<file path="config.mk">
export PLATFORM = ihp-sg13g2
export DESIGN_NAME = dino_pixel_gen
export DESIGN_NICKNAME = d
export VERILOG_FILES = /design/src/rtl/dino_pixel_gen.sv
export SDC_FILE = /design/constraint.sdc
export NUM_CORES = 1
export LEC_CHECK = 0
export BUFFER_PORTS_ARGS = -buffer_cell sg13g2_buf_2
export CORE_ASPECT_RATIO = 1.5
export CORE_MARGIN = 35
export CORE_UTILIZATION = 50
export DETAILED_ROUTE_END_ITERATION = 10
export PLACE_DENSITY = 0.84
export SYNTH_ARGS = -nofsm -noshare
export SYNTH_HDL_FRONTEND = slang
export SYNTH_SLANG_ARGS = --single-unit
</file>
<file path="constraint.sdc">
create_clock -name vga_clk -period 1.9 [get_ports vga_clk]
set_input_delay 0.19 -clock vga_clk [delete_from_list [all_inputs] [get_ports vga_clk]]
set_output_delay 0.19 -clock vga_clk [all_outputs]
set_load 0.02 [all_outputs]
</file>
<file path="src/rtl/dino_pixel_gen.sv">
// dino_pixel_gen: per-pixel compositor for the VGA timing block.
// Layers a dashed ground line, the dino sprite and an obstacle sprite into one
// monochrome pixel (1 = ink). Game state is shadowed at the frame boundary, and
// dino/obstacle overlap is reported once per frame on the collision output.
`timescale 1ns/1ps
module dino_pixel_gen #(
  parameter int H_ACTIVE   = 640,
  parameter int V_ACTIVE   = 480,
  parameter int GROUND_ROW = 400,
  parameter int DINO_X     = 64,
  parameter int X_SKEW     = 2
) (
  input  logic        vga_clk,
  input  logic        rst,
  input  logic [11:0] row_addr,
  input  logic [11:0] col_addr,
  input  logic [11:0] dino_y,
  input  logic [1:0]  dino_frame,
  input  logic [11:0] obst_x,
  input  logic [1:0]  obst_type,
  input  logic        obst_en,
  input  logic [5:0]  ground_ofs,
  input  logic        game_over,
  output logic [6:0]  dino_rom_addr,
  input  logic [31:0] dino_rom_data,
  output logic [6:0]  obst_rom_addr,
  input  logic [31:0] obst_rom_data,
  output logic        pixel,
  output logic        frame_tick,
  output logic        collision
);

  localparam logic [11:0] OBST_TOP = 12'(GROUND_ROW - 32);

  // frame-stable copies of the game inputs
  logic [11:0] sh_dino_y;
  logic [1:0]  sh_frame;
  logic [11:0] sh_obst_x;
  logic [1:0]  sh_obst_type;
  logic        sh_obst_en;
  logic [5:0]  sh_ground_ofs;
  logic        sh_game_over;
  logic        acc;

  // stage S0 registers
  logic        vis_q;
  logic        hit_d_q;
  logic        hit_o_q;
  logic [4:0]  dc_q;
  logic [4:0]  oc_q;
  logic        g_q;

  logic [11:0] col_s;
  logic [11:0] dr;
  logic [11:0] dc;
  logic [11:0] orow;
  logic [11:0] oc;
  logic [5:0]  gsum;
  logic        boundary;
  logic        vis_c;
  logic        hit_d_c;
  logic        hit_o_c;
  logic        g_c;
  logic        d_bit;
  logic        o_bit;

  // all sprite-relative coordinates wrap at 12 bits, so negative offsets land far out of range
  assign col_s    = col_addr + 12'(X_SKEW);
  assign dr       = row_addr - sh_dino_y;
  assign dc       = col_s - 12'(DINO_X);
  assign orow     = row_addr - OBST_TOP;
  assign oc       = col_s - sh_obst_x;
  assign gsum     = col_s[5:0] + sh_ground_ofs;
  assign boundary = (row_addr == 12'(V_ACTIVE)) && (col_addr == 12'd0);
  assign vis_c    = (row_addr < 12'(V_ACTIVE)) && (col_s < 12'(H_ACTIVE));
  assign hit_d_c  = (dr < 12'd32) && (dc < 12'd32);
  assign hit_o_c  = sh_obst_en && (orow < 12'd32) && (oc < 12'd32);
  assign g_c      = (row_addr == 12'(GROUND_ROW)) ? (gsum < 6'd48)
                                                  : (row_addr == 12'(GROUND_ROW + 1));

  // ROM addresses feed the ROM's own input register, which forms the S0 stage for sprite data
  assign dino_rom_addr = rst ? 7'd0 : {sh_frame, dr[4:0]};
  assign obst_rom_addr = rst ? 7'd0 : {sh_obst_type, orow[4:0]};

  // ROM data arrives alongside the S0 registers; bit 31 is the leftmost sprite pixel
  assign d_bit = hit_d_q & dino_rom_data[5'd31 - dc_q];
  assign o_bit = hit_o_q & obst_rom_data[5'd31 - oc_q];

  // shadow game state, frame tick and per-frame collision accumulation
  always_ff @(posedge vga_clk) begin
    if (rst) begin
      sh_dino_y     <= OBST_TOP;
      sh_frame      <= 2'd0;
      sh_obst_x     <= 12'd0;
      sh_obst_type  <= 2'd0;
      sh_obst_en    <= 1'b0;
      sh_ground_ofs <= 6'd0;
      sh_game_over  <= 1'b0;
      frame_tick    <= 1'b0;
      collision     <= 1'b0;
      acc           <= 1'b0;
    end else begin
      frame_tick <= boundary;
      if (boundary) begin
        sh_dino_y     <= dino_y;
        sh_frame      <= dino_frame;
        sh_obst_x     <= obst_x;
        sh_obst_type  <= obst_type;
        sh_obst_en    <= obst_en;
        sh_ground_ofs <= ground_ofs;
        sh_game_over  <= game_over;
        collision     <= acc;
        acc           <= 1'b0;
      end else begin
        acc <= acc | (vis_q & d_bit & o_bit);
      end
    end
  end

  // S0: visibility, sprite hit tests and ground flag
  always_ff @(posedge vga_clk) begin
    if (rst) begin
      vis_q   <= 1'b0;
      hit_d_q <= 1'b0;
      hit_o_q <= 1'b0;
      dc_q    <= 5'd0;
      oc_q    <= 5'd0;
      g_q     <= 1'b0;
    end else begin
      vis_q   <= vis_c;
      hit_d_q <= hit_d_c;
      hit_o_q <= hit_o_c;
      dc_q    <= dc[4:0];
      oc_q    <= oc[4:0];
      g_q     <= g_c;
    end
  end

  // S1: composite the layers; game_over inverts only the visible area
  always_ff @(posedge vga_clk) begin
    if (rst) pixel <= 1'b0;
    else     pixel <= vis_q & ((d_bit | o_bit | g_q) ^ sh_game_over);
  end

endmodule
</file>
# Word-level counts from Yosys, hierarchy flattened
# Index checks and enable logic that the tools add are counted.
[classes]
n_mul = 0
n_shift = 0
n_lt_le_gt_ge = 9
div = 0
n_eq_ne = 3
addsub = 8
n_mux = 7
n_reduce_logical = 7
n_bitwise = 9
[op_table]
columns = ["cell", "count"]
rows = [
  ["12-bit by 6-bit less-than comparator with 1-bit output (second input constant)", 4],
  ["12-bit by 9-bit == test with 1-bit output (second input constant)", 3],
  ["12-bit subtractor", 2],
  ["7-bit 2-to-1 mux", 2],
  ["12-bit by 2-bit adder with 12-bit output (second input constant)", 1],
  ["12-bit logical NOT", 1],
  ["12-bit by 10-bit less-than comparator with 1-bit output (second input constant)", 1],
  ["12-bit by 9-bit less-than comparator with 1-bit output (second input constant)", 1],
  ["5-bit by 6-bit less-than comparator with 1-bit output (second input constant)", 2],
  ["12-bit by 7-bit subtractor with 12-bit output (second input constant)", 1],
  ["12-bit by 9-bit subtractor with 12-bit output (second input constant)", 1],
  ["1-bit binary-select mux with 5-bit select", 2],
  ["5-bit subtractor (first input constant)", 2],
  ["6-bit adder", 1],
  ["6-bit less-than comparator (second input constant)", 1],
  ["1-bit AND", 5],
  ["1-bit logical AND", 5],
  ["1-bit 2-to-1 mux", 3],
  ["1-bit OR", 3],
  ["2-bit OR reduction", 1],
  ["1-bit XOR", 1],
]
[totals]
n_memories = 0
latch_bits = 0
word_cells = 60
romBits = 0
ramBits = 0
inputBits = 126
regBits = 54
output_inout_bits = 17

# Logic depth before layout (Yosys ltp)
# Gate-level depths: netlist (run 1).
[logic_depth]
ltp_word = 8
mapped_depth = 15
ltp_nobuf = 11

# Worst setup path after synthesis (run 1)
# OpenSTA, ideal clock, no wires.
[synth_timing]
kind = "input to register"
start = "in col_addr[0]"
end = "reg hit_o_q"
cell_stages = 14
setup_slack_ns = 0.013
required_ns = 1.780
path_buffers = 3
t_arrival_ns = 1.767
setup_time_ns = 0.120
cell_sequence = "buf_16 nand2b_2 buf_8 o21ai_1 a221oi_1 a21oi_2 o21ai_1 buf_4 a21oi_2 nor4_2 o21ai_1 or4_1 a221oi_1 and4_1"
[synth_between]
elab_chain_cells = 4
[synth_lines]
columns = ["element", "line", "text"]
rows = [
  ["from (decl)", "16", "input logic [11:0] col_addr,"],
  ["12-bit by 2-bit adder with 12-bit output", "68", "assign col_s = col_addr + 12'(X_SKEW);"],
  ["12-bit subtractor", "72", "assign oc = col_s - sh_obst_x;"],
  ["12-bit by 6-bit less-than comparator with 1-bit output", "77", "assign hit_o_c = sh_obst_en && (orow < 12'd32) && (oc < 12'd32);"],
  ["1-bit logical AND", "77", ""],
  ["to (signal assigned)", "132", "hit_o_q <= hit_o_c;"],
  ["to (decl)", "48", "logic hit_o_q;"],
]
# Every way passes these cells.
# A chain may end at the register's enable or synchronous reset.

# Final worst setup path (run 1)
[layout_timing]
start = "reg sh_obst_x[1]"
end = "reg hit_o_q"
[layout_between]
elab_chain_cells = 3
[layout_lines]
columns = ["element", "line", "text"]
rows = [
  ["from (decl)", "38", "logic [11:0] sh_obst_x;"],
  ["from (signal assigned)", "107", "sh_obst_x <= obst_x;"],
  ["12-bit subtractor", "72", ""],
  ["12-bit by 6-bit less-than comparator with 1-bit output", "77", ""],
  ["1-bit logical AND", "77", ""],
]
# Every way passes these cells.

==> results, run 1 <==
- The combinational share of power is 0.153.
- The total clock buffers created by CTS is 9.
- The overall overflow remaining after global route is 0.
- The analysis attributes to cell leakage a power of 422.1 nW.
- The worst hold path begins at ground_ofs[0].
- STA classifies the critical path startpoint as a flip-flop.
- Setup repair after global routing could not meet its margin everywhere.
- STA classifies the critical path endpoint as a flip-flop.
- Clock tree synthesis selected as its root buffer the cell sg13g2_buf_8.
- The detail-routed via count per cell is 6.095.
- The max-slew violation count is 0.
- The remaining routing DRC violations is 0.
- The net count of the finished layout is 989.
- The floorplan has 41 rows.
- After synthesis, the largest family of logic cells by area is simple AND/OR/NAND/NOR gates.
- The average instance in the mapped netlist occupies 13.85 um^2.
- The DRC marker count from the first detailed-route iteration is 314.
- In this run the critical register-to-register path is launched from sh_obst_x[1].
- The number of nets with antenna violations after detailed routing is 0.
- The critical path goes through o21ai_1, o21ai_1, a221oi_1, a21oi_2, o21ai_1, buf_2, nand2_2, a21o_1, nor3_1, nor3_1, o21ai_1, and4_1.
- The via count of the first global-routing pass is 4873.
- Of the total power, the share spent switching nets is 0.1886.
- Of the total synthesized cell area, the portion taken by AND, OR, NAND and NOR gates is 0.2879.
- The kind of cell with the highest combined delay along the critical path is compound AO/OA/AOI/OAI gates.
- The synthesis warning total is 1.
- The initial antenna violation count was 0.
- The first global-routing pass estimated 34.98 mm of wire.
- Clock latency on the worst-skew pair, taken at its later pin, is 0.18 ns.
- The share of power burned in the clock network is 0.246.
- The HPWL after detailed placement is 20.54 mm.
- The largest net degree at the start of global routing is 9.
- The finished layout holds 863 standard cells, fillers aside.
- The final critical-path required period is 1.932 ns.
- The CTS tree is done.
- In this run the power spent charging and discharging nets is 0.0004892 W.
- Of the cells placed in the final design, the portion with a size suffix greater than 1 is 0.2028.
- Measured along the y axis, the die boundary spans 230.6 um.
- Across the run, the number of max-cap violations was 0.
- The floorplan step defined a core boundary enclosing 16590 um^2.
- After clock tree synthesis, the clock-pin slew on the worst setup and hold paths is 0.04 ns.
- The path class of the tightest hold or removal check is input pin to flip-flop.
- In the layout the commonest cells are sg13g2_buf_2, sg13g2_nand2_1, sg13g2_buf_1.
- The placed cell count is 849.
- The area of the die is 40850 um^2.
- Timing analysis after detailed placement gives a worst setup slack of -0.1161 ns.
- The compound-gate portion of the synthesized area was 0.1636.
- The growth of design area from synthesis to finish is 23.12%.
- The measured slew at the worst slew-check pin is 0.3326 ns.
- The critical path is of the flip-flop to flip-flop type.
- Tracing the worst setup path back leads to its startpoint at sh_obst_x[1].
- The final weighted congestion in routability-driven placement is 0.6236.
- The number of optimization iterations in the first detailed-route pass is 4.
- The post-placement cell area is 10330 um^2.
- The initial standard-cell utilization of the core is 0.5185.
- The total routing usage reported by global routing is 0.07557.
- Cell internal power was estimated by the tool at 0.002105 W.
- VDD sags by at most 4.735 mV.
- The area share of xor/xnor cells in the synthesized design is 0.05906.
- The maximum level of the CTS H-tree is 3.
- The max-fanout violation count is 0.
- The largest stage delay on the critical path is 0.22 ns.
- The total clock sinks is 54.
- Leaving out fill and tap cells, the most frequent cell in the layout is sg13g2_buf_2.
- Among the stages of the critical path, the cell type that occurs most often is sg13g2_o21ai_1.
- The post-layout worst setup margin is -0.03197 ns.
- The cell area power density is 245.0 nW/um^2.
- The number of antenna diodes is 0.
- The quantity of I/O buffers inserted on ports is 142.
- The final number of setup-violating endpoints is 1.
- The count of boundary I/O pins is 143.
- The number of different library cells used by synthesis comes to 38.
- The critical path data required time is 1.96 ns.
- The count of buffer and inverter cells on the critical path is 1.
- The number of hold violations in the final report is 0.
- The total wirelength of the detailed-routed design is 23.82 mm.
- Clock skew on the completed layout was measured at 0.006280 ns.
- The checks that failed: setup timing.
- Measured along the x axis, the die boundary spans 177.1 um.
- The period utilization is 1.017.
- On the critical path, the stage with the largest delay is an instance of sg13g2_dfrbpq_2.
- The area of all placed cells without fillers is 10590 um^2.
- The worst-case headroom to the max-slew limit is 0.8673.
- The fmax is 0.5176 GHz.
- The share of total power dissipated in sequential elements is 0.601.
- The detailed router placed 5260 vias in this run.
- The number of cells produced by synthesis is 621.
- In this run the worst path has a maximum fanout of 8.
- The longest clock path from root to sink contains 2 buffers.
- The run finished, with violations left.
- The number of well-tap cells placed is 0.
- The part of the Yosys area used for sequential elements is 0.3075.
- The mean routed wirelength per cell is 27.61 um.
- Of the post-synthesis cell area, the part taken by muxes is 0.09260.
- The post-synthesis sequential element count is 54.
- The arrival time at the worst endpoint is 1.99 ns.
- The cell area that synthesis handed to floorplanning was 8602 um^2.
- The total chip power is 0.002595 W.
- The summed negative setup slack over all endpoints is -0.03197 ns.
==> area by class of cell <==
class	instances	area, um^2
inverters	29	161.5
flip-flops and latches	54	2649
multi-input cells	486	5200
repair buffers	229	1965
clock inverters	2	10.89
clock buffers	9	212.3
fillers	916	5998
tie cells	54	391.9
==> kinds of logic after synthesis <==
| kind of cell | Yosys count |
|---|---|
| other | 1 |
| XOR/XNOR | 35 |
| flip-flops | 54 |
| AND/OR/NAND/NOR | 288 |
| multiplexers | 23 |
| buffers and inverters | 80 |
| AO/OA/AOI/OAI | 140 |
==> worst paths after layout <==
path / end / slack, ns / depth (start not counted)
min reg2reg: sh_obst_type[0] / 0.30 / 2
max: hit_o_q / -0.03 / 12
min: sh_ground_ofs[0] / 0.18 / 3
max reg2reg: hit_o_q / -0.03 / 12
==> state kept, by name, summed over array words and instances (netlist names) <==
register,flops
sh_dino_y,12
sh_obst_x,12
sh_ground_ofs,6
dc_q,5
oc_q,5
sh_frame,2
sh_obst_type,2
acc,1
collision,1
frame_tick,1
g_q,1
hit_d_q,1
hit_o_q,1
pixel,1
sh_game_over,1
sh_obst_en,1
vis_q,1
==> power by group through the flow <==
stage	logic [W]	registers (W)	clock network, W
2_1_floorplan	0.000261	0.00156	0
3_3_place_gp	0.000375	0.00157	0
3_5_place_dp	0.000389	0.00157	0
4_1_cts	0.000392	0.00156	0.000650
5_1_grt	0.000429	0.00156	0.000692
6_report	0.000397	0.00156	0.000638
==> what timing repair did <==
action                     in CTS  in global routing
setup endpoints to repair       1                  2
setup buffers                   0                  3
pin swaps                       1                 11
resized for setup               2                  3
hold buffers                    0                  0
==> worst register-to-register path, stage by stage, from the launching register on <==
cell and delay [ns]:
sg13g2_dfrbpq_2 0.22, sg13g2_o21ai_1 0.11, sg13g2_o21ai_1 0.10, sg13g2_a221oi_1 0.22, sg13g2_a21oi_2 0.11, sg13g2_o21ai_1 0.10
sg13g2_buf_2 0.13, sg13g2_nand2_2 0.08, sg13g2_a21o_1 0.19, sg13g2_nor3_1 0.19, sg13g2_nor3_1 0.08, sg13g2_o21ai_1 0.12
sg13g2_and4_1 0.18
==> cells in the mapped netlist (all sizes together) <==
library cell	number	area share
mux2	4	0.0084
nand2b	23	0.026
and3	3	0.0044
or3	4	0.0059
buf	51	0.070
inv	29	0.019
nand3b	4	0.0059
nor3	20	0.021
nand2	99	0.084
a221oi	13	0.022
nor2b	22	0.023
xor2	7	0.012
a22oi	12	0.015
or4	6	0.010
or2	8	0.0089
a21oi	62	0.067
xnor2	28	0.047
and4	3	0.0051
mux4	19	0.084
o21ai	45	0.047
tiehi	1	0.00084
dfrbpq	54	0.31
nor2	56	0.047
nand3	15	0.016
and2	10	0.011
a21o	8	0.012
nor4	6	0.0089
nand4	9	0.011
==> per-layer routing <==
metal	global-route usage	wire length [um]	up-vias
Metal1	-	-	2636
Metal2	0.1963	12270	2383
Metal3	0.1094	9942	239
Metal4	0.005393	1613	2
Metal5	0	2	-
==> through the flow <==
stage | hold WS [ns] | utilization
global route | 0.1651 | 0.6384
global placement | 0.2776 | 0.6226
finish | 0.1785 | 0.6384
floorplan | 0.2534 | -
detailed placement | 0.2893 | 0.6226
CTS | 0.1604 | 0.6362
(Power assumes the default switching activity.)
==> inputs of run 2 (changes only) <==
REMOVE_ABC_BUFFERS = 1   (was unset)
==> results, run 2 (synthesis results as in run 1) <==
- The fmax is 0.5169 GHz (-0.13%).
- The mean routed wirelength per cell was 26.10 um (-5.5%).
- The total clock buffers created by CTS is 9 (unchanged).
- The cell area power density is 244.7 nW/um^2 (-0.11%).
- The path depth of the worst reg2reg path is 12 (unchanged).
- The total wirelength of the detailed-routed design was 22.53 mm (-5.5%).
- The largest registers in the layout are sh_dino_y (12), sh_obst_x (12), sh_ground_ofs (6).
- The remaining routing DRC violations is 0 (unchanged).
- The maximum fanout encountered on the critical timing path came to 8 (unchanged).
- The arrival time at the worst endpoint is 2.00 ns (about the same).
- The buffer levels on the longest clock path was 2 (unchanged).
- Leaving out fill and tap cells, the most frequent cell in the layout is sg13g2_buf_2.
- The measured slew at the worst slew-check pin came to 0.3260 ns (-0.006635 ns).
- The reg-to-reg startpoint is sh_obst_x[1].
- The final weighted congestion in routability-driven placement is 0.6187 (-0.79%).
- In the layout the commonest cells are sg13g2_buf_2, sg13g2_nand2_1, sg13g2_buf_1.
- In this run the critical register-to-register path is captured at hit_o_q.
- The height of the chip is 230.6 um (unchanged).
- The initial standard-cell utilization of the core is 0.5185 (unchanged).
- The startpoint-to-endpoint class of the critical path is flip-flop to flip-flop.
- The slack of the worst reg-to-reg path was -0.03 ns (about the same).
- The internal power summed over all cells is 0.002106 W (about the same).
- The critical path data required time was 1.96 ns (about the same).
- The floorplan die width was 177.1 um (unchanged).
- The worst-case hold path end point is sh_obst_x[7].
- The number of antenna diodes is 0 (unchanged).
- The period utilization is 1.018 (+0.001311).
- The static leakage came to 426.3 nW (+0.99%).
- The final critical-path required period is 1.934 ns (+0.002490 ns).
- The share of total power in sequential cells was 0.602 (about the same).
- The total routing usage reported by global routing was 0.07158 (-0.003981).
- The largest individual stage delay along the critical path comes from the cell sg13g2_dfrbpq_2.
- The total chip power is 0.002588 W (-0.25%).
- The largest net degree at the start of global routing was 9 (unchanged).
- The final number of setup-violating endpoints is 1 (unchanged).
- The worst hold path cell count came to 3 (unchanged).
- The post-layout worst setup margin is -0.03446 ns (-0.002490 ns).
- Clock tree synthesis selected as its root buffer the cell sg13g2_buf_8.
- The core region area is 16590 um^2 (unchanged).
- The final clock skew is 0.003607 ns (-0.002672 ns).
- The total clock sinks is 54 (unchanged).
- The peak supply drop is 4.275 mV (-9.7%).
- The final net count is 989 (unchanged).
- Setup repair after global routing could not meet its margin everywhere.
- The post-layout utilization of the core is 0.6375 (-0.0008750).
- The most used cell along the critical path is sg13g2_o21ai_1.
- The share of power burned in the clock network is 0.244 (-0.002).
- The summed negative setup slack over all endpoints is -0.03446 ns (-0.002490 ns).
- The startpoint type of the worst setup path is a flip-flop.
- The max capacitance violation total is 0 (unchanged).
- The source of the worst hold timing path is obst_x[7].
- The number of well-tap cells placed was 0 (unchanged).
- The run finished, with violations left.
- The share of total power consumed by net switching is 0.1862 (-0.002370).
- The DRC marker count from the first detailed-route iteration is 367 (+17%).
- The row count is 41 (unchanged).
- The pre-CTS setup slack is -0.09910 ns (+0.01701 ns).
- The HPWL after detailed placement was 19.46 mm (-5.3%).
- The area of the die came to 40850 um^2 (unchanged).
- The via count of the first global-routing pass is 4773 (-2.1%).
- The worst-case headroom to the max-slew limit was 0.8700 (+0.002646).
- The quantity of I/O buffers inserted on ports is 142 (unchanged).
- The detail-routed via count per cell is 5.951 (-2.4%).
- The largest stage delay on the critical path came to 0.22 ns (about the same).
- The number of nets with antenna violations after detailed routing is 0 (unchanged).
- The count of boundary I/O pins is 143 (unchanged).
- The CTS tree is done.
- The worst setup path is captured at a flip-flop.
- The maximum level of the CTS H-tree is 3 (unchanged).
- The max-slew violation count is 0 (unchanged).
- The clock transition at the registers of the reported paths came to 0.03 ns (about the same).
- The overall overflow remaining after global route is 0 (unchanged).
- The max-fanout violation count was 0 (unchanged).
- The first-pass GRT wire length is 33.25 mm (-5.0%).
- The number of optimization iterations in the first detailed-route pass was 4 (unchanged).
- The growth of design area from synthesis to finish is 22.95%.
- The signal on the critical path passes through o21ai_1, o21ai_1, a221oi_1, a21oi_2, o21ai_1, buf_2, nand2_1, a221oi_1, o21ai_1, or4_1, a221oi_1, and4_1.
- The number of vias after detailed routing is 5136 (-2.4%).
- The initial antenna violation count is 0 (unchanged).
- The share of layout cells above drive strength 1 is 0.2028 (unchanged).
- The final reports fail on setup timing.
- The combinational share of power came to 0.154 (about the same).
- In this run the worst hold path is classified as input pin to flip-flop.
- The switching power summed over all nets is 0.0004819 W (-1.5%).
- The number of hold violations in the final report came to 0 (unchanged).
- The insertion delay to the later sink of the worst-skew pair is 0.18 ns (about the same).
[run 2: cell types whose count changed in the layout (fill, tap and decap cells not counted)]
cell	change
sg13g2_buf_4	+1
sg13g2_buf_8	-1
sg13g2_buf_1	-1
sg13g2_nor3_2	-1
sg13g2_buf_2	+1
sg13g2_nor3_1	+1
sg13g2_nand2_1	+1
sg13g2_nand2_2	-1
sg13g2_nor2b_1	-1
sg13g2_nor2b_2	+1
[run 2: how the worst max path moves through the flow]
stage	startpoint	endpoint	slack, ns
global route	sh_obst_x[1]	hit_o_q	-0.18
CTS	sh_obst_x[0]	hit_o_q	0.003
global placement	col_addr[1]	hit_o_q	-0.02
detailed placement	col_addr[1]	hit_o_q	-0.1
finish	sh_obst_x[1]	hit_o_q	-0.03
floorplan	col_addr[3]	collision	-0.51
[run 2: power by group through the flow]
stage / Clock (W) / Combinational [W] / Sequential (W)
after global routing: 0.000692 / 0.000430 / 0.00156
after floorplan: 0 / 0.000203 / 0.00157
after CTS: 0.000649 / 0.000392 / 0.00156
final: 0.000632 / 0.000398 / 0.00156
after detailed placement: 0 / 0.000389 / 0.00157
after global placement: 0 / 0.000373 / 0.00157
[run 2: per-stage QoR]
step	hold WS (ns)	instance area (um^2)	instances
finish	0.1741	10580	863
global route	0.1551	10580	863
CTS	0.1600	10550	860
detailed placement	0.2678	10320	849
global placement	0.2623	10320	849
floorplan	0.2427	8388	623
[run 2: layout make-up]
type | count | area, um^2
clock buffer | 9 | 212.3
clock inverter | 2 | 10.89
fill | 883 | 6013
inverter | 29 | 161.5
multi-input combinational | 486 | 5193
sequential | 54 | 2649
tie | 54 | 391.9
timing repair buffer | 229 | 1958
[run 2: critical path, delay by kind of cell, from the launching register on]
kind            cells  cell delay [ns]
simple gates        3             0.43
compound gates      8             1.05
buf+inv             1             0.12
flops               1             0.22
[run 2: repair_timing]
action,4_1_cts,5_1_grt
pin swaps,3,5
setup buffers,0,3
resized for setup,2,2
endpoints found under the hold margin,0,0
hold buffers,0,0
setup endpoints to repair,1,2
[run 2: routing by layer]
| metal | track usage | vias up | routed length [um] |
|---|---|---|---|
| Metal1 | - | 2638 | - |
| Metal2 | 0.1871 | 2271 | 11770 |
| Metal3 | 0.1064 | 223 | 9722 |
| Metal4 | 0.0005287 | 4 | 1006 |
| Metal5 | 0 | - | 24 |
==> inputs of run 3 (changes only) <==
CORE_UTILIZATION = 45   (was 50)
PLACE_DENSITY = 0.77   (was 0.84)
==> results, run 3 (synthesis results as in run 1) <==
- The setup path with the least slack is of type flip-flop to flip-flop.
- The critical path data required time was 1.96 ns (about the same).
- The slowest stage of the critical path belongs to the cell sg13g2_dfrbpq_2.
- Compared with the post-synthesis result, the final layout area differs by 24.64%.
- The largest stage delay on the critical path came to 0.20 ns (-0.02 ns).
- The startpoint type of the worst setup path is a flip-flop.
- The total clock buffers created by CTS is 9 (unchanged).
- The via count of the first global-routing pass is 4941 (+3.5%).
- The insertion delay to the later sink of the worst-skew pair is 0.18 ns (about the same).
- The pre-CTS setup slack is -0.1129 ns (-0.01384 ns).
- The number of antenna diodes was 0 (unchanged).
- The quantity of I/O buffers inserted on ports was 142 (unchanged).
- In the layout the commonest cells are sg13g2_buf_2, sg13g2_nand2_1, sg13g2_buf_1.
- The post-placement cell area is 10280 um^2 (-0.42%).
- The area of all placed cells without fillers is 10720 um^2 (+1.4%).
- The overall overflow remaining after global route is 0 (unchanged).
- The number of hold violations in the final report was 0 (unchanged).
- The critical path goes through o21ai_1, o21ai_1, a221oi_1, buf_1, a21oi_2, o21ai_1, buf_2, a21oi_2, or2_1, a221oi_1, a221oi_1, buf_1, o21ai_1, and4_1.
- The largest registers in the layout are sh_dino_y (12), sh_obst_x (12), sh_ground_ofs (6).
- Setup repair after global routing could not meet its margin everywhere.
- In this design, the critical path's most frequently occurring cell is sg13g2_o21ai_1.
- The period utilization was 1.045 (+0.02728).
- The post-layout worst setup margin is -0.08628 ns (-0.05182 ns).
- The final number of setup-violating endpoints is 1 (unchanged).
- The mean routed wirelength per cell is 26.19 um (+0.34%).
- The checks that failed: setup timing.
- The number of optimization iterations in the first detailed-route pass is 4 (unchanged).
- The total clock sinks is 54 (unchanged).
- The fmax was 0.5035 GHz (-2.6%).
- The worst-case headroom to the max-slew limit is 0.8689 (-0.001059).
- The HPWL after detailed placement is 19.50 mm (+0.22%).
- The core region area was 18760 um^2 (+13%).
- The max-fanout violation count came to 0 (unchanged).
- The total routing usage reported by global routing was 0.06904 (-0.002541).
- TritonCTS built the clock tree.
- The uppermost metal layer occupied by signal nets is Metal5.
- The detail-routed via count per cell was 5.879 (-1.2%).
- The buffer levels on the longest clock path is 2 (unchanged).
- The number of vias after detailed routing came to 5132 (-0.078%).
- The measured slew at the worst slew-check pin was 0.3287 ns (+0.002656 ns).
- The height of the chip is 239.3 um (+3.8%).
- The largest net degree at the start of global routing is 9 (unchanged).
- The cell area power density is 241.6 nW/um^2 (-1.3%).
- The smallest hold slack was 0.1803 ns (+0.006116 ns).
- The total wirelength of the detailed-routed design is 22.86 mm (+1.5%).
- The row count is 44 (+7.3%).
- The Metal2 layer wirelength in the final routing is 12.10 mm (+2.8%).
- The count of boundary I/O pins is 143 (unchanged).
- The maximum level of the CTS H-tree is 3 (unchanged).
- The arrival time at the worst endpoint came to 2.05 ns (+0.05 ns).
- The library cell used most frequently in the layout, excluding fill and tap cells, is sg13g2_buf_2.
- The max-slew violation count is 0 (unchanged).
- The count of buffer and inverter cells on the critical path came to 3 (+2).
- The element type at the critical path end is a flip-flop.
- The final critical-path required period is 1.986 ns (+0.05182 ns).
- The final net count is 999 (+1.0%).
- The clock transition at the registers of the reported paths is 0.03 ns (about the same).
- The final weighted congestion in routability-driven placement is 0.5914 (-4.4%).
- The flow ran to the end, but the final reports show violations.
- The remaining routing DRC violations is 0 (unchanged).
- The area of the die was 43770 um^2 (+7.2%).
- The routed length on Metal3 was 9.519 mm (-2.1%).
- The number of well-tap cells placed is 0 (unchanged).
- The initial antenna violation count is 0 (unchanged).
- On the critical path the largest part of the delay comes from compound AO/OA/AOI/OAI gates.
- The class of the worst hold path is input pin to flip-flop.
- The DRC marker count from the first detailed-route iteration is 268 (-27%).
- The cell at the root of the clock tree is sg13g2_buf_8.
- The number of nets with antenna violations after detailed routing was 0 (unchanged).
- The final clock skew is 0.003338 ns (-0.0002695 ns).
- The peak supply drop is 3.850 mV (-9.9%).
- The first-pass GRT wire length came to 34.37 mm (+3.4%).
- The initial standard-cell utilization of the core is 0.4585 (-0.06003).
- The Metal4 routed wirelength came to 1.239 mm (+23%).
- The max capacitance violation total is 0 (unchanged).
- The floorplan die width came to 182.9 um (+3.3%).
- The maximum fanout encountered on the critical timing path is 6 (-2).
- The share of layout cells above drive strength 1 is 0.2119 (+0.009132).
- The static leakage is 556.3 nW (+30%).
-- run 3: metrics by stage --
step,utilization,TNS [ns],std cells,total power (W)
final,0.5715,-0.08628,873,0.002591
after detailed placement,0.5479,-0.1228,842,0.001961
after CTS,0.5679,0,873,0.002611
after global placement,0.5479,-0.03366,842,0.001949
after global routing,0.5715,-0.2519,873,0.002691
after floorplan,-,-19.44,623,0.001773
-- run 3: routing by layer --
layer / track usage / vias up
Metal4: 0.001484 / 2
Metal1: - / 2659
Metal2: 0.1838 / 2255
Metal3: 0.09962 / 216
Metal5: 0 / -
-- run 3: path summary, 6_finish.rpt --
path                              startpoint            to  slack (ns)  cells past startpoint
worst max-delay path            sh_obst_x[1]       hit_o_q       -0.09                     14
worst min-delay path               obst_x[5]  sh_obst_x[5]        0.18                      3
worst max register to register  sh_obst_x[1]       hit_o_q       -0.09                     14
worst min register to register         vis_q         pixel        0.27                      2
-- run 3: area by class of cell --
type,instances,area [um^2]
multi-input combinational,486,5240
fill,1051,8040
inverter,29,161.5
clock inverter,2,10.89
sequential,54,2647
clock buffer,9,212.3
tie,54,391.9
timing repair buffer,239,2058
-- run 3: timing repair --
item,4_1_cts,5_1_grt
gates resized for setup,2,11
pin swaps,10,9
hold buffers,0,0
endpoints found under the setup margin,1,4
setup buffers,20,4
-- run 3: power breakdown --
part	total [W]	switching [W]	internal, W
Sequential	0.00156	0.0000183	0.00154
Combinational	0.000394	0.000181	0.000213
Clock	0.000638	0.000286	0.000352
Total	0.00259	0.000485	0.00211
-- run 3: worst reg2reg max path, stage delays in order (launching register included) --
cell             delay (ns)
sg13g2_dfrbpq_2        0.20
sg13g2_o21ai_1         0.13
sg13g2_o21ai_1         0.11
sg13g2_a221oi_1        0.18
sg13g2_buf_1           0.12
sg13g2_a21oi_2         0.07
sg13g2_o21ai_1         0.09
sg13g2_buf_2           0.14
sg13g2_a21oi_2         0.11
sg13g2_or2_1           0.13
sg13g2_a221oi_1        0.15
sg13g2_a221oi_1        0.12
sg13g2_buf_1           0.09
sg13g2_o21ai_1         0.08
sg13g2_and4_1          0.15
